### src/rtl/pio_apb_bridge.sv
// rtl/pio_apb_bridge.sv - APB3 slave translating RP2040-style PIO register accesses into pio command strobes
module pio_apb_bridge #(
    parameter int unsigned NUM_MACHINES = 4,
    parameter logic [31:0] VERSION      = 32'h0100_0000
) (
    input  logic        clk,
    input  logic        reset_n,
    input  logic        psel,
    input  logic        penable,
    input  logic        pwrite,
    input  logic [8:0]  paddr,
    input  logic [31:0] pwdata,
    output logic [31:0] prdata,
    output logic        pready,
    output logic        pslverr,
    output logic [3:0]  action,
    output logic [1:0]  mindex,
    output logic [4:0]  index,
    output logic [31:0] din,
    input  logic [31:0] pio_dout,
    input  logic [3:0]  tx_empty,
    input  logic [3:0]  tx_full,
    input  logic [3:0]  rx_empty,
    input  logic [3:0]  rx_full,
    input  logic [2:0]  tx_level0,
    input  logic [2:0]  tx_level1,
    input  logic [2:0]  tx_level2,
    input  logic [2:0]  tx_level3,
    input  logic [2:0]  rx_level0,
    input  logic [2:0]  rx_level1,
    input  logic [2:0]  rx_level2,
    input  logic [2:0]  rx_level3
);

    localparam logic [3:0] ACT_NONE  = 4'd0;
    localparam logic [3:0] ACT_INSTR = 4'd1;
    localparam logic [3:0] ACT_PEND  = 4'd2;
    localparam logic [3:0] ACT_PULL  = 4'd3;
    localparam logic [3:0] ACT_PUSH  = 4'd4;
    localparam logic [3:0] ACT_GRPS  = 4'd5;
    localparam logic [3:0] ACT_EN    = 4'd6;
    localparam logic [3:0] ACT_DIV   = 4'd7;
    localparam logic [3:0] ACT_IMM   = 4'd9;
    localparam logic [3:0] ACT_SHIFT = 4'd10;

    typedef enum logic [1:0] {IDLE, ISSUE, CAPTURE, RESP} state_t;

    state_t      state_q, state_d;
    logic [31:0] prdata_q, prdata_d;
    logic        pready_q, pready_d;
    logic        pslverr_q, pslverr_d;
    logic [3:0]  action_q, action_d;
    logic [1:0]  mindex_q, mindex_d;
    logic [4:0]  index_q, index_d;
    logic [31:0] din_q, din_d;

    logic [3:0]  ctrl_q;
    logic [31:0] clkdiv_q    [NUM_MACHINES];
    logic [31:0] execctrl_q  [NUM_MACHINES];
    logic [31:0] shiftctrl_q [NUM_MACHINES];
    logic [31:0] pinctrl_q   [NUM_MACHINES];

    logic [6:0]  waddr;
    logic        unused_bits;
    logic        sm_hit;
    logic [1:0]  sm_sel;
    logic [2:0]  sm_reg;
    logic        dec_err;
    logic [3:0]  dec_act;
    logic [1:0]  dec_mindex;
    logic [4:0]  dec_index;
    logic [31:0] dec_din;
    logic [31:0] dec_rdata;
    logic        sel_ctrl, sel_clkdiv, sel_exec, sel_shift, sel_pin;
    logic        issue_wr;

    assign waddr       = paddr[8:2];
    assign unused_bits = ^paddr[1:0];

    // Decode is purely combinational on the live bus and flags; only the IDLE cycle acts on it.
    always_comb begin
        sm_hit     = 1'b0;
        sm_sel     = '0;
        sm_reg     = '0;
        dec_err    = 1'b0;
        dec_act    = ACT_NONE;
        dec_mindex = '0;
        dec_index  = '0;
        dec_din    = '0;
        dec_rdata  = '0;
        sel_ctrl   = 1'b0;
        sel_clkdiv = 1'b0;
        sel_exec   = 1'b0;
        sel_shift  = 1'b0;
        sel_pin    = 1'b0;
        for (int n = 0; n < NUM_MACHINES; n++) begin
            if (waddr >= 7'(50 + 6 * n) && waddr < 7'(56 + 6 * n)) begin
                sm_hit = 1'b1;
                sm_sel = 2'(n);
                sm_reg = 3'(waddr - 7'(50 + 6 * n));
            end
        end
        if (waddr == 7'd0) begin
            if (pwrite) begin
                dec_act  = ACT_EN;
                dec_din  = {20'b0, pwdata[11:0]};
                sel_ctrl = 1'b1;
            end else begin
                dec_rdata = {28'b0, ctrl_q};
            end
        end else if (waddr == 7'd1) begin
            dec_err   = pwrite;
            dec_rdata = {4'b0, tx_empty, 4'b0, tx_full, 4'b0, rx_empty, 4'b0, rx_full};
        end else if (waddr == 7'd3) begin
            dec_err   = pwrite;
            dec_rdata = {1'b0, rx_level3, 1'b0, tx_level3, 1'b0, rx_level2, 1'b0, tx_level2,
                         1'b0, rx_level1, 1'b0, tx_level1, 1'b0, rx_level0, 1'b0, tx_level0};
        end else if (waddr[6:2] == 5'b00001) begin
            if (!pwrite || tx_full[waddr[1:0]]) begin
                dec_err = 1'b1;
            end else begin
                dec_act    = ACT_PUSH;
                dec_mindex = waddr[1:0];
                dec_din    = pwdata;
            end
        end else if (waddr[6:2] == 5'b00010) begin
            if (pwrite || rx_empty[waddr[1:0]]) begin
                dec_err = 1'b1;
            end else begin
                dec_act    = ACT_PULL;
                dec_mindex = waddr[1:0];
            end
        end else if (waddr >= 7'd18 && waddr <= 7'd49) begin
            if (!pwrite) begin
                dec_err = 1'b1;
            end else begin
                dec_act   = ACT_INSTR;
                dec_index = 5'(waddr - 7'd18);
                dec_din   = {16'b0, pwdata[15:0]};
            end
        end else if (sm_hit) begin
            dec_mindex = sm_sel;
            case (sm_reg)
                3'd0: begin
                    dec_act    = pwrite ? ACT_DIV : ACT_NONE;
                    dec_din    = {8'b0, pwdata[31:8]};
                    dec_rdata  = clkdiv_q[sm_sel];
                    sel_clkdiv = pwrite;
                end
                3'd1: begin
                    dec_act   = pwrite ? ACT_PEND : ACT_NONE;
                    dec_din   = pwdata;
                    dec_rdata = execctrl_q[sm_sel];
                    sel_exec  = pwrite;
                end
                3'd2: begin
                    dec_act   = pwrite ? ACT_SHIFT : ACT_NONE;
                    dec_din   = pwdata;
                    dec_rdata = shiftctrl_q[sm_sel];
                    sel_shift = pwrite;
                end
                3'd3: dec_err = pwrite;
                3'd4: begin
                    dec_err = !pwrite;
                    dec_act = pwrite ? ACT_IMM : ACT_NONE;
                    dec_din = {16'b0, pwdata[15:0]};
                end
                3'd5: begin
                    dec_act   = pwrite ? ACT_GRPS : ACT_NONE;
                    dec_din   = pwdata;
                    dec_rdata = pinctrl_q[sm_sel];
                    sel_pin   = pwrite;
                end
                default: dec_err = 1'b1;
            endcase
        end else if (waddr == 7'd82) begin
            dec_err   = pwrite;
            dec_rdata = VERSION;
        end else begin
            dec_err = 1'b1;
        end
    end

    always_comb begin
        state_d   = state_q;
        prdata_d  = prdata_q;
        pready_d  = 1'b0;
        pslverr_d = 1'b0;
        action_d  = ACT_NONE;
        mindex_d  = mindex_q;
        index_d   = index_q;
        din_d     = din_q;
        issue_wr  = 1'b0;
        case (state_q)
            IDLE: begin
                if (psel && penable) begin
                    if (dec_err) begin
                        state_d   = RESP;
                        pready_d  = 1'b1;
                        pslverr_d = 1'b1;
                        prdata_d  = '0;
                    end else if (dec_act != ACT_NONE) begin
                        state_d  = ISSUE;
                        action_d = dec_act;
                        mindex_d = dec_mindex;
                        index_d  = dec_index;
                        din_d    = dec_din;
                        prdata_d = '0;
                        pready_d = pwrite;
                        issue_wr = pwrite;
                    end else begin
                        state_d  = RESP;
                        pready_d = 1'b1;
                        prdata_d = dec_rdata;
                    end
                end
            end
            ISSUE: begin
                state_d = (action_q == ACT_PULL) ? CAPTURE : IDLE;
            end
            // pio presents the popped word exactly one cycle after PULL.
            CAPTURE: begin
                state_d  = RESP;
                prdata_d = pio_dout;
                pready_d = 1'b1;
            end
            RESP: begin
                state_d = IDLE;
            end
            default: state_d = IDLE;
        endcase
    end

    always_ff @(posedge clk or negedge reset_n) begin
        if (!reset_n) begin
            state_q   <= IDLE;
            prdata_q  <= '0;
            pready_q  <= 1'b0;
            pslverr_q <= 1'b0;
            action_q  <= ACT_NONE;
            mindex_q  <= '0;
            index_q   <= '0;
            din_q     <= '0;
        end else begin
            state_q   <= state_d;
            prdata_q  <= prdata_d;
            pready_q  <= pready_d;
            pslverr_q <= pslverr_d;
            action_q  <= action_d;
            mindex_q  <= mindex_d;
            index_q   <= index_d;
            din_q     <= din_d;
        end
    end

    always_ff @(posedge clk or negedge reset_n) begin
        if (!reset_n) begin
            ctrl_q <= '0;
            for (int n = 0; n < NUM_MACHINES; n++) begin
                clkdiv_q[n]    <= 32'h0001_0000;
                execctrl_q[n]  <= '0;
                shiftctrl_q[n] <= '0;
                pinctrl_q[n]   <= '0;
            end
        end else if (issue_wr) begin
            if (sel_ctrl)   ctrl_q              <= pwdata[3:0];
            if (sel_clkdiv) clkdiv_q[sm_sel]    <= {pwdata[31:8], 8'h00};
            if (sel_exec)   execctrl_q[sm_sel]  <= pwdata;
            if (sel_shift)  shiftctrl_q[sm_sel] <= pwdata;
            if (sel_pin)    pinctrl_q[sm_sel]   <= pwdata;
        end
    end

    assign prdata  = prdata_q;
    assign pready  = pready_q;
    assign pslverr = pslverr_q;
    assign action  = action_q;
    assign mindex  = mindex_q;
    assign index   = index_q;
    assign din     = din_q;

endmodule

### config.mk
export PLATFORM = ihp-sg13g2
export DESIGN_NAME = pio_apb_bridge
export DESIGN_NICKNAME = d
export VERILOG_FILES = /design/src/rtl/pio_apb_bridge.sv
export SDC_FILE = /design/constraint.sdc
export NUM_CORES = 1
export LEC_CHECK = 0
export ABC_AREA = 1
export CAP_MARGIN = 25
export CORE_MARGIN = 30
export CORE_UTILIZATION = 62
export DETAILED_ROUTE_END_ITERATION = 6
export DONT_BUFFER_PORTS = 1
export GPL_ROUTABILITY_DRIVEN = 0
export PLACE_DENSITY = 0.81
export RECOVER_POWER = 25
export SYNTH_ARGS = -nofsm -noshare
export SYNTH_HDL_FRONTEND = slang
export SYNTH_SLANG_ARGS = --single-unit
### constraint.sdc
create_clock -name clk -period 3 [get_ports clk]
set_input_delay 0.6 -clock clk [delete_from_list [all_inputs] [get_ports clk]]
set_output_delay 0.6 -clock clk [all_outputs]
set_load 0.05 [all_outputs]
## After elaboration in Yosys (flattened, before gate mapping)

Index checks and enable logic that the tools add are counted.

| storage, ports and cells | value |
|---|---|
| bits of input ports | 118 |
| output and inout port bits | 77 |
| register bits after elaboration | 595 |
| logic and storage cells | 241 |

| cells by class | value |
|---|---|
| add/sub/neg operators | 5 |
| mux-type cells | 157 |
| eq/ne operators | 15 |
| bitwise logic cells | 2 |
| reduce and logical (&&, ||, !) cells | 24 |
| order comparisons | 13 |

Operators with widths:

| cell | number |
|---|---|
| two-way mux 32 bit | 27 |
| bitwise mux 128 bit | 4 |
| binary-select mux 32 bit (select 2 bit) | 4 |
| case mux 32 bit (4 select lines) | 1 |
| case mux 32 bit (3 select lines) | 1 |
| demux 32 bit (select 2 bit) | 1 |
| case mux 32 bit (2 select lines) | 1 |
| two-way mux 1 bit | 63 |
| two-way mux 4 bit | 14 |
| two-way mux 5 bit | 7 |
| two-way mux 2 bit | 17 |
| two-way mux 25 bit | 1 |
| two-way mux 3 bit | 8 |
| >= comparator 7 x 6 -> 1 bit, second input constant | 3 |
| case mux 4 bit (5 select lines) | 1 |
| two-way mux 16 bit | 1 |
| less-than comparator 7 x 6 -> 1 bit, second input constant | 2 |
| less-than comparator 7 bit, second input constant | 2 |
| two-way mux 12 bit | 1 |
| AND reduction 2 bit | 6 |
| case mux 2 bit (4 select lines) | 1 |
| == test 7 x 1 -> 1 bit, second input constant | 1 |
| == test 7 x 2 -> 1 bit, second input constant | 1 |
| == test 7 bit, second input constant | 1 |
| other kinds (35) | 47 |

## Depth between registers and ports, before layout

Gate-level depths: netlist (run 1).

| logic depth | value |
|---|---|
| word-level depth | 21 |
| depth in mapped cells | 29 |
| mapped depth without buffers | 19 |

## Worst setup path before layout (run 1)

No wires, ideal clock.

| timing | value |
|---|---|
| kind | input to register |
| start | input paddr[3] |
| end | register execctrl_q[101] (netlist bit) |
| slack | 550 ps |
| path buffers | 9 |
| library setup time | 118 ps |
| arrival time | 2331 ps |
| stages | 25 |
| cell sequence | buf_2 > o21ai_1 > nor2b_1 > buf_4 > nor2_2 > buf_4 > inv_4 > buf_8 > nor2_1 > buf_4 > nor2_2 > nand3_1 > buf_2 > nand2_2 > nand2_2 > nand2_1 > nor2b_1 > nand2_2 > nand2_2 > buf_8 > nor3_2 > buf_8 > buf_4 > nand3_1 > nand2_1 |

| on the way | value |
|---|---|
| cells in the longest elaborated chain, start to end | 21 |
| elaborated cells on any way between the ends | 89 |
| classes of those cells | 4 x add/sub; 12 x order compare; 8 x eq/ne; 51 x mux; 1 x bitwise; 13 x reduce/logical |

Ends and longest elaborated chain:

| item | line | text |
|---|---|---|
| from (decl) | 11 | `input logic [8:0] paddr,` |
| >= comparator 7 x 6 -> 1 bit or less-than comparator 7 x 6 -> 1 bit (tied branches) | 97 | `if (waddr >= 7'(50 + 6 * n) && waddr < 7'(56 + 6 * n)) begin` |
| logical AND 1 bit | 97 |  |
| two-way mux 3 bit (4 in a row) | 97 |  |
| == test 3 bit, or another cell as far along | 143 | `case (sm_reg)` |
| case mux 4 bit (5 select lines) | 143 |  |
| two-way mux 4 bit | 141 | `end else if (sm_hit) begin` |
| two-way mux 4 bit | 133 | `end else if (waddr >= 7'd18 && waddr <= 7'd49) begin` |
| two-way mux 4 bit | 126 | `end else if (waddr[6:2] == 5'b00010) begin` |
| (+2 left out) | - |  |
| two-way mux 4 bit | 111 | `end else if (waddr == 7'd1) begin` |
| two-way mux 4 bit | 103 | `if (waddr == 7'd0) begin` |
| nonzero test 4 bit | 202 | `end else if (dec_act != ACT_NONE) begin` |
| two-way mux 1 bit | 202 |  |
| two-way mux 1 bit | 197 | `if (dec_err) begin` |
| two-way mux 1 bit | 196 | `if (psel && penable) begin` |
| two-way mux 1 bit | 194 | `case (state_q)` |
| AND reduction 2 bit (no source line) | - |  |
| to (signal, indexed assignment) | 268 | `if (sel_exec) execctrl_q[sm_sel] <= pwdata;` |
| to (decl) | 59 | `logic [31:0] execctrl_q [NUM_MACHINES];` |

Several ways; a longest one is shown, not always the timed one. The select of a mux whose other input is x is not followed.
A chain may end at the register's enable or synchronous reset.

## Worst setup path after layout (run 1)

| timing | value |
|---|---|
| start | input paddr[5] |
| end | register shiftctrl_q[107] (netlist bit) |

| on the way | value |
|---|---|
| cells in the longest elaborated chain, start to end | 21 |
| elaborated cells on any way between the ends | 77 |
| classes of those cells | 12 x order compare; 10 x eq/ne; 43 x mux; 1 x bitwise; 11 x reduce/logical |

Ends and longest elaborated chain:

| item | line | text |
|---|---|---|
| >= comparator 7 x 6 -> 1 bit or less-than comparator 7 x 6 -> 1 bit (tied branches) | 97 |  |
| logical AND 1 bit | 97 |  |
| two-way mux 3 bit (4 in a row) | 97 |  |
| == test 3 bit, or another cell as far along | 143 |  |
| case mux 4 bit (5 select lines) | 143 |  |
| two-way mux 4 bit | 141 |  |
| two-way mux 4 bit | 133 |  |
| two-way mux 4 bit | 126 |  |
| (+2 left out) | - |  |
| two-way mux 4 bit | 111 |  |
| two-way mux 4 bit | 103 |  |
| nonzero test 4 bit | 202 |  |
| two-way mux 1 bit | 202 |  |
| two-way mux 1 bit | 197 |  |
| two-way mux 1 bit | 196 |  |
| two-way mux 1 bit | 194 |  |
| AND reduction 2 bit (no source line) | - |  |
| to (signal, indexed assignment) | 269 | `if (sel_shift) shiftctrl_q[sm_sel] <= pwdata;` |
| to (decl) | 60 | `logic [31:0] shiftctrl_q [NUM_MACHINES];` |

Several ways; a longest one is shown, not always the timed one.

==> flow_summary_export.csv, run 1 <==
group,metric,value,unit
routing,detail_route.wirelength,132000,um
global_routing,grt_overflow_total,0,
clocking,worst_skew_pair.late_latency,0.33,ns
final_layout,most-common-layout-cells,"sg13g2_nand2_1, sg13g2_dfrbpq_1, sg13g2_o21ai_1",
sta,hold_worst_slack,0.282,ns
sta,timing_worst_slew_pin_value,2.16,ns
logic_synthesis,ys_warn_count,1,
final_layout,finish.net_count,3866,
clocking,cts_buffer_depth,3,
critical_path,crit_chain,"inv_2, nand2_1, nand3_1, nor2b_1, nor2_2, inv_4, nor2_1, buf_1, nor2_2, nand2_2, nand2_1, nor2b_1, nand2_2, nand2_2, nor2_2, nand2_1, buf_1, buf_2, buf_1, nand2_1, o21ai_1",
critical_path,category_of_cells_accounting_for_the_largest_share_of_critical_path_delay,"simple AND/OR/NAND/NOR gates",
clocking,post_cts.repair.setup_buffers,0,
logic_synthesis,synthesis.area,0.0534,mm2
clocking,clock_tree.htree_level_count,4,
final_layout,area_growth,8.23,%
routing,postRouteAntennaNets,0,
critical_path,timing.critical_path.to_type,"register",
clocking,root_buffer,"sg13g2_buf_16",
power,pwr_density_cell,354,mW/mm2
final_layout,ff_latch_area,0.0276,mm2
global_routing,grt_first_pass_wirelength,194000,um
die,die_w,353,um
sta,fanout_violations,2,
routing,detail_route.first_pass.iterations,5,
logic_synthesis,synth_area_per_cell,15.2,um2
routing,detail_route.vias_per_cell,7.14,
outcome,run_status,"complete, but fails checks",
sta,share_of_the_clock_period_used_by_the_worst_path_after_layout,0.952,
clocking,clock_tree_from_tritoncts,"built",
critical_path,cp.arrival,3.06,ns
sta,final_setup_fails,0,
logic_synthesis,post_synth_inst_count,3517,
die,inserted_tap_cell_count,0,
sta,timing_max_transition_violations_final,0,
final_layout,antenna-diode-count,0,
sta,fin_setup_tns,0,ns
place,dp_slack,-0.0191,ns
critical_path,timing.critical_path.slowest_stage_cell,"sg13g2_buf_1",
hold_path,hold_path.class,"reg -> reg",
logic_synthesis,postSynthRegisterBits,563,
sta,final_skew,0.00859,ns
logic_synthesis,synth_comb_area_leader,"simple AND/OR/NAND/NOR gates",
routing,drt_iter0_drc,2423,
die,placeableCoreArea,0.0852,mm2
logic_synthesis,synth_nets,3635,
critical_path,worstSetupPathType,"in -> reg",
sta,finalCriticalPeriod,2.86,ns
critical_path,r2r_start,"state_q[0]",
sta,timing.max_slew.rel_slack,0.140,
critical_path,required,3.20,ns
clocking,worst_setup_hold_path_clk_slew,0.03,ns
global_routing,grt_max_degree,564,
global_routing,gr-usage-all-layers,0.132,
die,fp_rows,77,
critical_path,path_common_cell,"sg13g2_nand2_1",
die,initial_utilization,0.626,
routing,remaining_drc_errors,0,
critical_path,crit_path_max_incr_delay,0.26,ns
global_routing,grt_pass1_vias,25200,
critical_path,worstPathBufferInverterCount,6,
final_layout,fillcell_total,3887,
clocking,clock_sinks,563,
logic_synthesis,synth_compound_area_frac,0.138,
final_layout,multi_input_area,0.0210,mm2
sta,maxClockFrequency,350,MHz
power,leakage,2.10,uW
clocking,post_cts_hold_buffer_count,0,
final_layout,final_area,0.0578,mm2
routing,wl_per_cell,35.0,um
logic_synthesis,synth.area.mux_share,0.00646,
sta,post-route-worst-setup-slack,0.143,ns
flow_run,drv.max_cap_violation_count,1,
logic_synthesis,simple_gate_area_share_of_the_yosys_netlist,0.248,
sta,timing_hold_violations_final,0,
global_routing,antenna_found_initial,0,
critical_path,setup.worst_path.start_class,"input port",
routing,detailroute.via_count,26800,
logic_synthesis,synth_xor_area_frac,0.000272,
hold_path,hold_start,"execctrl_q[69]",
die,floorplan.die.height,353,um
die,num_io_pins,195,
sta,rsz_0062_raised_after_global_routing,"no",
critical_path,worst_path_max_fanout,8,
place,hpwlAfterDp,96500,um
logic_synthesis,synth_cell_type_count,29,
die,die_area,0.125,mm2
outcome,failed_checks,"max-capacitance violations, max-fanout violations",
clocking,post_cts_resized,0,
power,irDropWorstVdd,9.19,mV
final_layout,fraction_of_final_layout_cells_sized_beyond_drive_strength_1,0.0556,
logic_synthesis,synth-seq-area-share,0.517,
clocking,cts_buffers,88,
place,postPlaceCellArea,0.0533,mm2
final_layout,most_common_library_cell_in_the_layout_ignoring_fill_and_taps,"sg13g2_nand2_1",
critical_path,worstSetupStartpoint,"paddr[5]",
place,place.port_buffers,0,
## power by group
part	internal, uW	total (uW)	switching [uW]
registers	11000	12000	960
clock network	4740	7090	2350
logic	453	1380	925
total	16200	20400	4230
## worst paths after layout
| check | slack [ns] | depth (start not counted) | to |
|---|---|---|---|
| worst min register to register | 0.28 | 2 | execctrl_q[69] |
| worst max register to register | 1.16 | 9 | shiftctrl_q[108] |
| min in group asynchronous | 0.37 | 0 | execctrl_q[69] |
| worst min-delay path | 0.28 | 2 | execctrl_q[69] |
| max in group asynchronous | 0.63 | 1 | clkdiv_q[28] |
| worst max-delay path | 0.14 | 21 | shiftctrl_q[107] |
## synth_stat cells
cell type / count / share of area
sg13g2_o21ai_1: 511 / 0.087
sg13g2_xor2_1: 1 / 0.00027
sg13g2_nor4_1: 3 / 0.00061
sg13g2_nand3b_1: 6 / 0.0014
sg13g2_nand3_1: 412 / 0.070
sg13g2_nor2_1: 100 / 0.014
sg13g2_nor3_1: 10 / 0.0017
sg13g2_buf_2: 37 / 0.0063
sg13g2_a21oi_2: 1 / 0.00027
sg13g2_nor2b_1: 18 / 0.0031
sg13g2_a22oi_1: 61 / 0.012
sg13g2_inv_2: 3 / 0.00041
sg13g2_inv_4: 1 / 0.00020
sg13g2_and3_1: 1 / 0.00024
sg13g2_buf_1: 169 / 0.023
sg13g2_nor2_2: 9 / 0.0018
sg13g2_a21o_1: 13 / 0.0031
sg13g2_nand4_1: 10 / 0.0020
sg13g2_dfrbpq_1: 563 / 0.52
sg13g2_mux2_1: 19 / 0.0065
sg13g2_buf_4: 49 / 0.013
sg13g2_nand2b_1: 187 / 0.032
sg13g2_a221oi_1: 9 / 0.0024
sg13g2_nand2_1: 873 / 0.12
sg13g2_a21oi_1: 191 / 0.032
sg13g2_nand2_2: 14 / 0.0029
sg13g2_nor3_2: 2 / 0.00061
sg13g2_buf_8: 66 / 0.029
sg13g2_inv_1: 178 / 0.018
## per-stage QoR
| stage | total power, uW | util | instances |
|---|---|---|---|
| 2_1_floorplan | 12800 | - | 3517 |
| 3_3_place_gp | 13200 | 0.625 | 3656 |
| 3_5_place_dp | 13300 | 0.626 | 3657 |
| 4_1_cts | 20300 | 0.678 | 3755 |
| 5_1_grt | 20900 | 0.678 | 3756 |
| 6_report | 20400 | 0.678 | 3756 |
## cells by family (layout without fill, tap and decap cells)
| family | count (synthesis) | in the layout |
|---|---|---|
| simple gates | 1645 | 1645 |
| compound gates | 786 | 786 |
| flops | 563 | 563 |
| buf+inv | 503 | 742 |
| mux | 19 | 19 |
| xor+xnor | 1 | 1 |
## flip-flops by register name, indices dropped and copies added (netlist names)
name and flops:
action 4, clkdiv_q 96, ctrl_q 4, din 32, execctrl_q 128, index 5
mindex 2, pinctrl_q 128, prdata 32, pready 1, pslverr 1, shiftctrl_q 128
state_q 2
## tightest hold or removal path, delay by kind of cell (launching register included)
family	cells	cell delay, ns
DFF	1	0.17
and+or+nand+nor	2	0.08
## routing by layer
metal | global-route usage | vias up | routed length (um)
Metal1 | - | 12500 | -
Metal2 | 0.310 | 12600 | 59500
Metal3 | 0.214 | 1633 | 59500
Metal4 | 0.0149 | 80 | 11900
Metal5 | 0.000728 | - | 739
## cell type report
class,instances,share of cell area
clock buffers,98,0.0769
inverters,182,0.0173
multi-input cells,2451,0.363
flip-flops and latches,563,0.477
repair buffers,462,0.0655
No activity file was read; power rests on OpenSTA's default activity.
==> run 2: changes to the inputs <==
--- a/config.mk
+++ b/config.mk
@@ -13,7 +13,7 @@
 export DONT_BUFFER_PORTS = 1
 export GPL_ROUTABILITY_DRIVEN = 0
 export PLACE_DENSITY = 0.81
-export RECOVER_POWER = 25
+export RECOVER_POWER = 100
 export SYNTH_ARGS = -nofsm -noshare
 export SYNTH_HDL_FRONTEND = slang
 export SYNTH_SLANG_ARGS = --single-unit
==> run 2 against run 1 <==
  * The flow still finishes with violations (max-capacitance violations, max-fanout violations)
  * Clock-buffer cell count is the same
  * Routed wire length is essentially flat
  * Clock skew is 0.0010 ns lower
  * Maximum frequency rose by 1.4%
  * Register-to-register slack about the same
  * Sequential cell count is the same
==> flow_summary_export.csv, run 2 (same netlist as run 1, synthesis figures left out) <==
group,metric,value,unit
sta,fanout_violations,2,
critical_path,setup.worst_path.start_class,"input port",
critical_path,timing.critical_path.to_type,"register",
clocking,post_cts_resized,0,
final_layout,most-common-layout-cells,"sg13g2_nand2_1, sg13g2_dfrbpq_1, sg13g2_o21ai_1",
clocking,cts_buffer_depth,3,
die,fp_rows,77,
die,inserted_tap_cell_count,0,
routing,wl_per_cell,35.0,um
clocking,post_cts_hold_buffer_count,0,
power,pwr_density_cell,355,mW/mm2
outcome,failed_checks,"max-capacitance violations, max-fanout violations",
critical_path,cp.arrival,3.03,ns
global_routing,grt_pass1_vias,25200,
global_routing,antenna_found_initial,0,
routing,detail_route.vias_per_cell,7.12,
routing,detailroute.via_count,26800,
sta,final_skew,0.00760,ns
sta,timing_hold_violations_final,0,
sta,timing_max_transition_violations_final,0,
hold_path,hold_path.class,"reg -> reg",
routing,detail_route.wirelength,132000,um
clocking,clock_sinks,563,
final_layout,area_growth,7.80,%
critical_path,worstSetupPathType,"in -> reg",
sta,maxClockFrequency,355,MHz
global_routing,gr-usage-all-layers,0.132,
critical_path,required,3.21,ns
power,total_power,20400,uW
sta,timing_worst_slew_pin_value,2.17,ns
final_layout,most_common_library_cell_in_the_layout_ignoring_fill_and_taps,"sg13g2_nand2_1",
sta,hold_worst_slack,0.282,ns
final_layout,layout.cells.non_filler,3756,
clocking,cts_buffers,88,
final_layout,ff_latch_area,0.0276,mm2
critical_path,worst_path_max_fanout,8,
sta,fin_setup_tns,0,ns
flow_run,drv.max_cap_violation_count,1,
power,irDropWorstVdd,9.18,mV
die,die_area,0.125,mm2
place,placed_cells,3657,
global_routing,grt_first_pass_wirelength,194000,um
die,floorplan.die.height,353,um
final_layout,antenna-diode-count,0,
routing,metal3_length,59500,um
clocking,post_cts.repair.setup_buffers,0,
sta,share_of_the_clock_period_used_by_the_worst_path_after_layout,0.940,
clocking,root_buffer,"sg13g2_buf_16",
global_routing,grt_overflow_total,0,
clocking,clock_tree_from_tritoncts,"built",
routing,postRouteAntennaNets,0,
die,placeableCoreArea,0.0852,mm2
routing,remaining_drc_errors,0,
power,leakage,2.10,uW
sta,timing.max_slew.rel_slack,0.133,
final_layout,multi_input_area,0.0209,mm2
die,initial_utilization,0.626,
routing,detail_route.first_pass.iterations,5,
clocking,worst_setup_hold_path_clk_slew,0.02,ns
routing,detailroute.wirelength.metal4,11700,um
final_layout,finish.net_count,3866,
clocking,clock_tree.htree_level_count,4,
outcome,run_status,"complete, but fails checks",
routing,drt_iter0_drc,2437,
final_layout,fillcell_total,3925,
place,hpwlAfterDp,96500,um
die,die_w,353,um
place,place.port_buffers,0,
global_routing,grt_max_degree,564,
die,num_io_pins,195,
clocking,worst_skew_pair.late_latency,0.33,ns
sta,finalCriticalPeriod,2.82,ns
final_layout,fraction_of_final_layout_cells_sized_beyond_drive_strength_1,0.0429,
sta,final_setup_fails,0,
sta,rsz_0062_raised_after_global_routing,"no",
routing,routed_length_on_metal2,59700,um
final_layout,post-route-util,0.675,
final_layout,largest_registers,"execctrl_q x128, pinctrl_q x128, shiftctrl_q x128",
==> run 2: changes by cell type in the layout (fill, tap and decap cells not counted) <==
cell	delta
sg13g2_buf_1	+39
sg13g2_buf_2	-26
sg13g2_buf_4	-8
sg13g2_buf_8	-5
sg13g2_inv_1	+1
sg13g2_inv_2	-1
sg13g2_nand2_1	+6
sg13g2_nand2_2	-6
sg13g2_nor3_1	+2
sg13g2_nor3_2	-2
==> run 2: final cells by class <==
type                       count  area share
timing repair buffer         462      0.0625
multi-input combinational   2451       0.364
inverter                     182      0.0174
clock buffer                  98      0.0773
sequential                   563       0.479
==> run 2: power by group <==
group          internal [uW]  switching [uW]  total, uW
Combinational            451             922       1370
Clock                   4740            2340       7080
Sequential             11000             961      12000
==> run 2: routing by layer <==
metal	GRT usage	vias to the layer above	share of wire
Metal1	-	12500	-
Metal2	0.310	12600	0.45
Metal3	0.214	1584	0.45
Metal4	0.0149	70	0.089
Metal5	0.000728	-	0.0047
==> run 2: stage by stage <==
stage / instance area [um2] / setup WS [ns]
floorplan: 53400 / 0.550
global placement: 53300 / 0.0934
detailed placement: 53300 / -0.0191
CTS: 57800 / 0.378
global route: 57500 / 0.0570
finish: 57500 / 0.181
==> run 2: final timing paths <==
| path | startpoint | to | slack (ns) | cells after the start |
|---|---|---|---|---|
| setup reg to reg | state_q[0] | execctrl_q[94] | 1.17 | 9 |
| setup / recovery | paddr[7] | prdata[13] | 0.18 | 17 |
| hold reg to reg | execctrl_q[69] | execctrl_q[69] | 0.28 | 2 |
| hold / removal | execctrl_q[69] | execctrl_q[69] | 0.28 | 2 |
| min in group asynchronous | reset_n | execctrl_q[69] | 0.37 | 0 |
| max in group asynchronous | reset_n | clkdiv_q[27] | 0.59 | 1 |
==> run 2: critical path: stages <==
cell	delay (ns)
sg13g2_nor2_1	0.11
sg13g2_nand3_1	0.11
sg13g2_nor2b_1	0.14
sg13g2_nor2_2	0.14
sg13g2_nand2_1	0.05
sg13g2_nand2_1	0.17
sg13g2_nand3_1	0.13
sg13g2_buf_1	0.30
sg13g2_buf_1	0.31
sg13g2_buf_2	0.22
sg13g2_a21oi_1	0.11
sg13g2_nor3_1	0.14
sg13g2_nand2b_1	0.21
sg13g2_nand3_1	0.12
sg13g2_nand2_1	0.07
sg13g2_nand2_1	0.04
sg13g2_a21oi_1	0.06
==> run 3: changes to the inputs <==
--- a/config.mk
+++ b/config.mk
@@ -7,6 +7,7 @@
 export LEC_CHECK = 0
 export ABC_AREA = 1
 export CAP_MARGIN = 25
+export CORE_ASPECT_RATIO = 1.1
 export CORE_MARGIN = 30
 export CORE_UTILIZATION = 62
 export DETAILED_ROUTE_END_ITERATION = 6
==> run 3 against run 2 <==
  * The run still ends with max-capacitance violations, max-fanout violations unresolved
  * Power is 0.29% lower
  * Via count up 1.0%
  * Core utilization shrank 0.19 points
  * Hold slack better by 0.0017 ns
  * Die area barely moved
  * Sequential cell count stayed put
  * Sequential power about the same
  * Critical endpoint is now clkdiv_q[113]
==> flow_summary_export.csv, run 3 (same netlist as run 1, synthesis figures left out) <==
group,metric,value,unit
outcome,run_status,"complete, but fails checks",
outcome,failed_checks,"max-capacitance violations, max-fanout violations",
sta,timing.max_slew.rel_slack,0.383,
critical_path,timing.critical_path.to_type,"register",
hold_path,whs_endpoint,"pinctrl_q[82]",
final_layout,finish.net_count,3874,
global_routing,grt_max_degree,564,
routing,detailroute.via_count,27000,
clocking,clock_sinks,563,
routing,remaining_drc_errors,0,
critical_path,worstSetupPathType,"in -> reg",
critical_path,cp.arrival,3.00,ns
sta,fanout_violations,2,
die,num_io_pins,195,
critical_path,required,3.19,ns
place,placed_cells,3665,
power,leakage,2.12,uW
routing,drt_iter0_drc,2398,
die,die_w,340,um
clocking,cts_buffers,88,
die,placeableCoreArea,0.0855,mm2
die,floorplan.die.height,368,um
global_routing,grt_first_pass_wirelength,193000,um
clocking,post_cts_hold_buffer_count,0,
hold_path,hold_path.class,"reg -> reg",
sta,timing_hold_violations_final,0,
critical_path,r2r_start,"state_q[0]",
sta,share_of_the_clock_period_used_by_the_worst_path_after_layout,0.938,
global_routing,grt_pass1_vias,25300,
critical_path,worst_path_max_fanout,8,
power,pwr_density_cell,354,mW/mm2
critical_path,number_of_cell_instances_on_the_worst_register_to_register_path,9,
place,hpwlAfterDp,96500,um
sta,rsz_0062_raised_after_global_routing,"no",
sta,fin_setup_tns,0,ns
global_routing,gr-usage-all-layers,0.131,
final_layout,multi_input_area,0.0209,mm2
hold_path,hold_path_depth,2,
clocking,root_buffer,"sg13g2_buf_16",
routing,detail_route.vias_per_cell,7.18,
critical_path,setup.worst_path.start_class,"input port",
sta,timing_max_transition_violations_final,0,
clocking,worst_skew_pair.late_latency,0.32,ns
final_layout,fraction_of_final_layout_cells_sized_beyond_drive_strength_1,0.0414,
clocking,post_cts.repair.setup_buffers,0,
sta,maxClockFrequency,355,MHz
clocking,worst_setup_hold_path_clk_slew,0.02,ns
die,initial_utilization,0.624,
routing,wl_per_cell,34.8,um
die,inserted_tap_cell_count,0,
final_layout,antenna-diode-count,0,
flow_run,drv.max_cap_violation_count,1,
die,die_area,0.125,mm2
sta,timing_worst_slew_pin_value,1.55,ns
place,place.port_buffers,0,
final_layout,most-common-layout-cells,"sg13g2_nand2_1, sg13g2_dfrbpq_1, sg13g2_o21ai_1",
global_routing,grt_overflow_total,0,
sta,final_skew,0.00736,ns
clocking,clock_tree_from_tritoncts,"built",
critical_path,rr_endpoint,"clkdiv_q[113]",
routing,detail_route.wirelength,131000,um
final_layout,final_area,0.0576,mm2
sta,finalCriticalPeriod,2.81,ns
sta,final_setup_fails,0,
clocking,clock_tree.htree_level_count,4,
die,fp_rows,81,
final_layout,layout.cells.non_filler,3764,
place,postPlaceCellArea,0.0533,mm2
critical_path,rrSetupSlack,1.21,ns
routing,detail_route.first_pass.iterations,5,
final_layout,fillcell_total,3932,
global_routing,antenna_found_initial,0,
clocking,cts_buffer_depth,3,
final_layout,ff_latch_area,0.0276,mm2
power,irDropWorstVdd,7.89,mV
hold_path,hold_start,"pinctrl_q[82]",
clocking,post_cts_resized,0,
routing,postRouteAntennaNets,0,
final_layout,largest_registers,"execctrl_q x128, pinctrl_q x128, shiftctrl_q x128",
final_layout,most_common_library_cell_in_the_layout_ignoring_fill_and_taps,"sg13g2_nand2_1",
final_layout,area_growth,7.90,%
==> run 3: layout make-up <==
cell class / instances / area share
inverter: 182 / 0.0174
clock buffer: 98 / 0.0772
sequential: 563 / 0.479
multi-input combinational: 2451 / 0.364
timing repair buffer: 470 / 0.0629
==> run 3: worst max-delay path by stage <==
stage,start,endpoint,slack (ns),cells after the start
finish,paddr[4],clkdiv_q[113],0.19,14
floorplan,paddr[3],execctrl_q[101],0.55,25
CTS,paddr[4],shiftctrl_q[30],0.36,20
detailed placement,paddr[4],shiftctrl_q[121],0.02,22
global route,paddr[4],clkdiv_q[105],0.04,19
global placement,paddr[4],pinctrl_q[122],0.09,19
==> run 3: report_power, final <==
group          internal (uW)  total (uW)  switching [uW]
Clock                   4740        7060            2320
Sequential             11000       12000             977
Combinational            451        1340             891
==> run 3: metal layers <==
metal / up-vias / global-route usage / routed length [um]
Metal4: 45 / 0.0155 / 12900
Metal1: 12600 / - / -
Metal2: 12800 / 0.316 / 59900
Metal3: 1633 / 0.206 / 57400
Metal5: - / 0.000434 / 599
==> run 3: stage by stage <==
step	util	setup WS [ns]	total power (uW)	hold slack (ns)
3_5_place_dp	0.623	0.0241	13300	0.276
5_1_grt	0.673	0.0365	20800	0.297
2_1_floorplan	-	0.550	12800	0.262
3_3_place_gp	0.623	0.0947	13200	0.272
6_report	0.673	0.186	20400	0.283
4_1_cts	0.675	0.355	20300	0.284
==> run 3: critical path: stages <==
cell and delay, ns:
sg13g2_inv_1 0.05, sg13g2_nand2_2 0.07, sg13g2_nand3_1 0.05, sg13g2_nor2b_1 0.05, sg13g2_nor2_2 0.18, sg13g2_inv_4 0.13, sg13g2_buf_2 0.18, sg13g2_buf_1 0.20
sg13g2_nor2_1 0.51, sg13g2_buf_2 0.25, sg13g2_nand2_1 0.27, sg13g2_buf_1 0.23, sg13g2_buf_1 0.12, sg13g2_o21ai_1 0.09
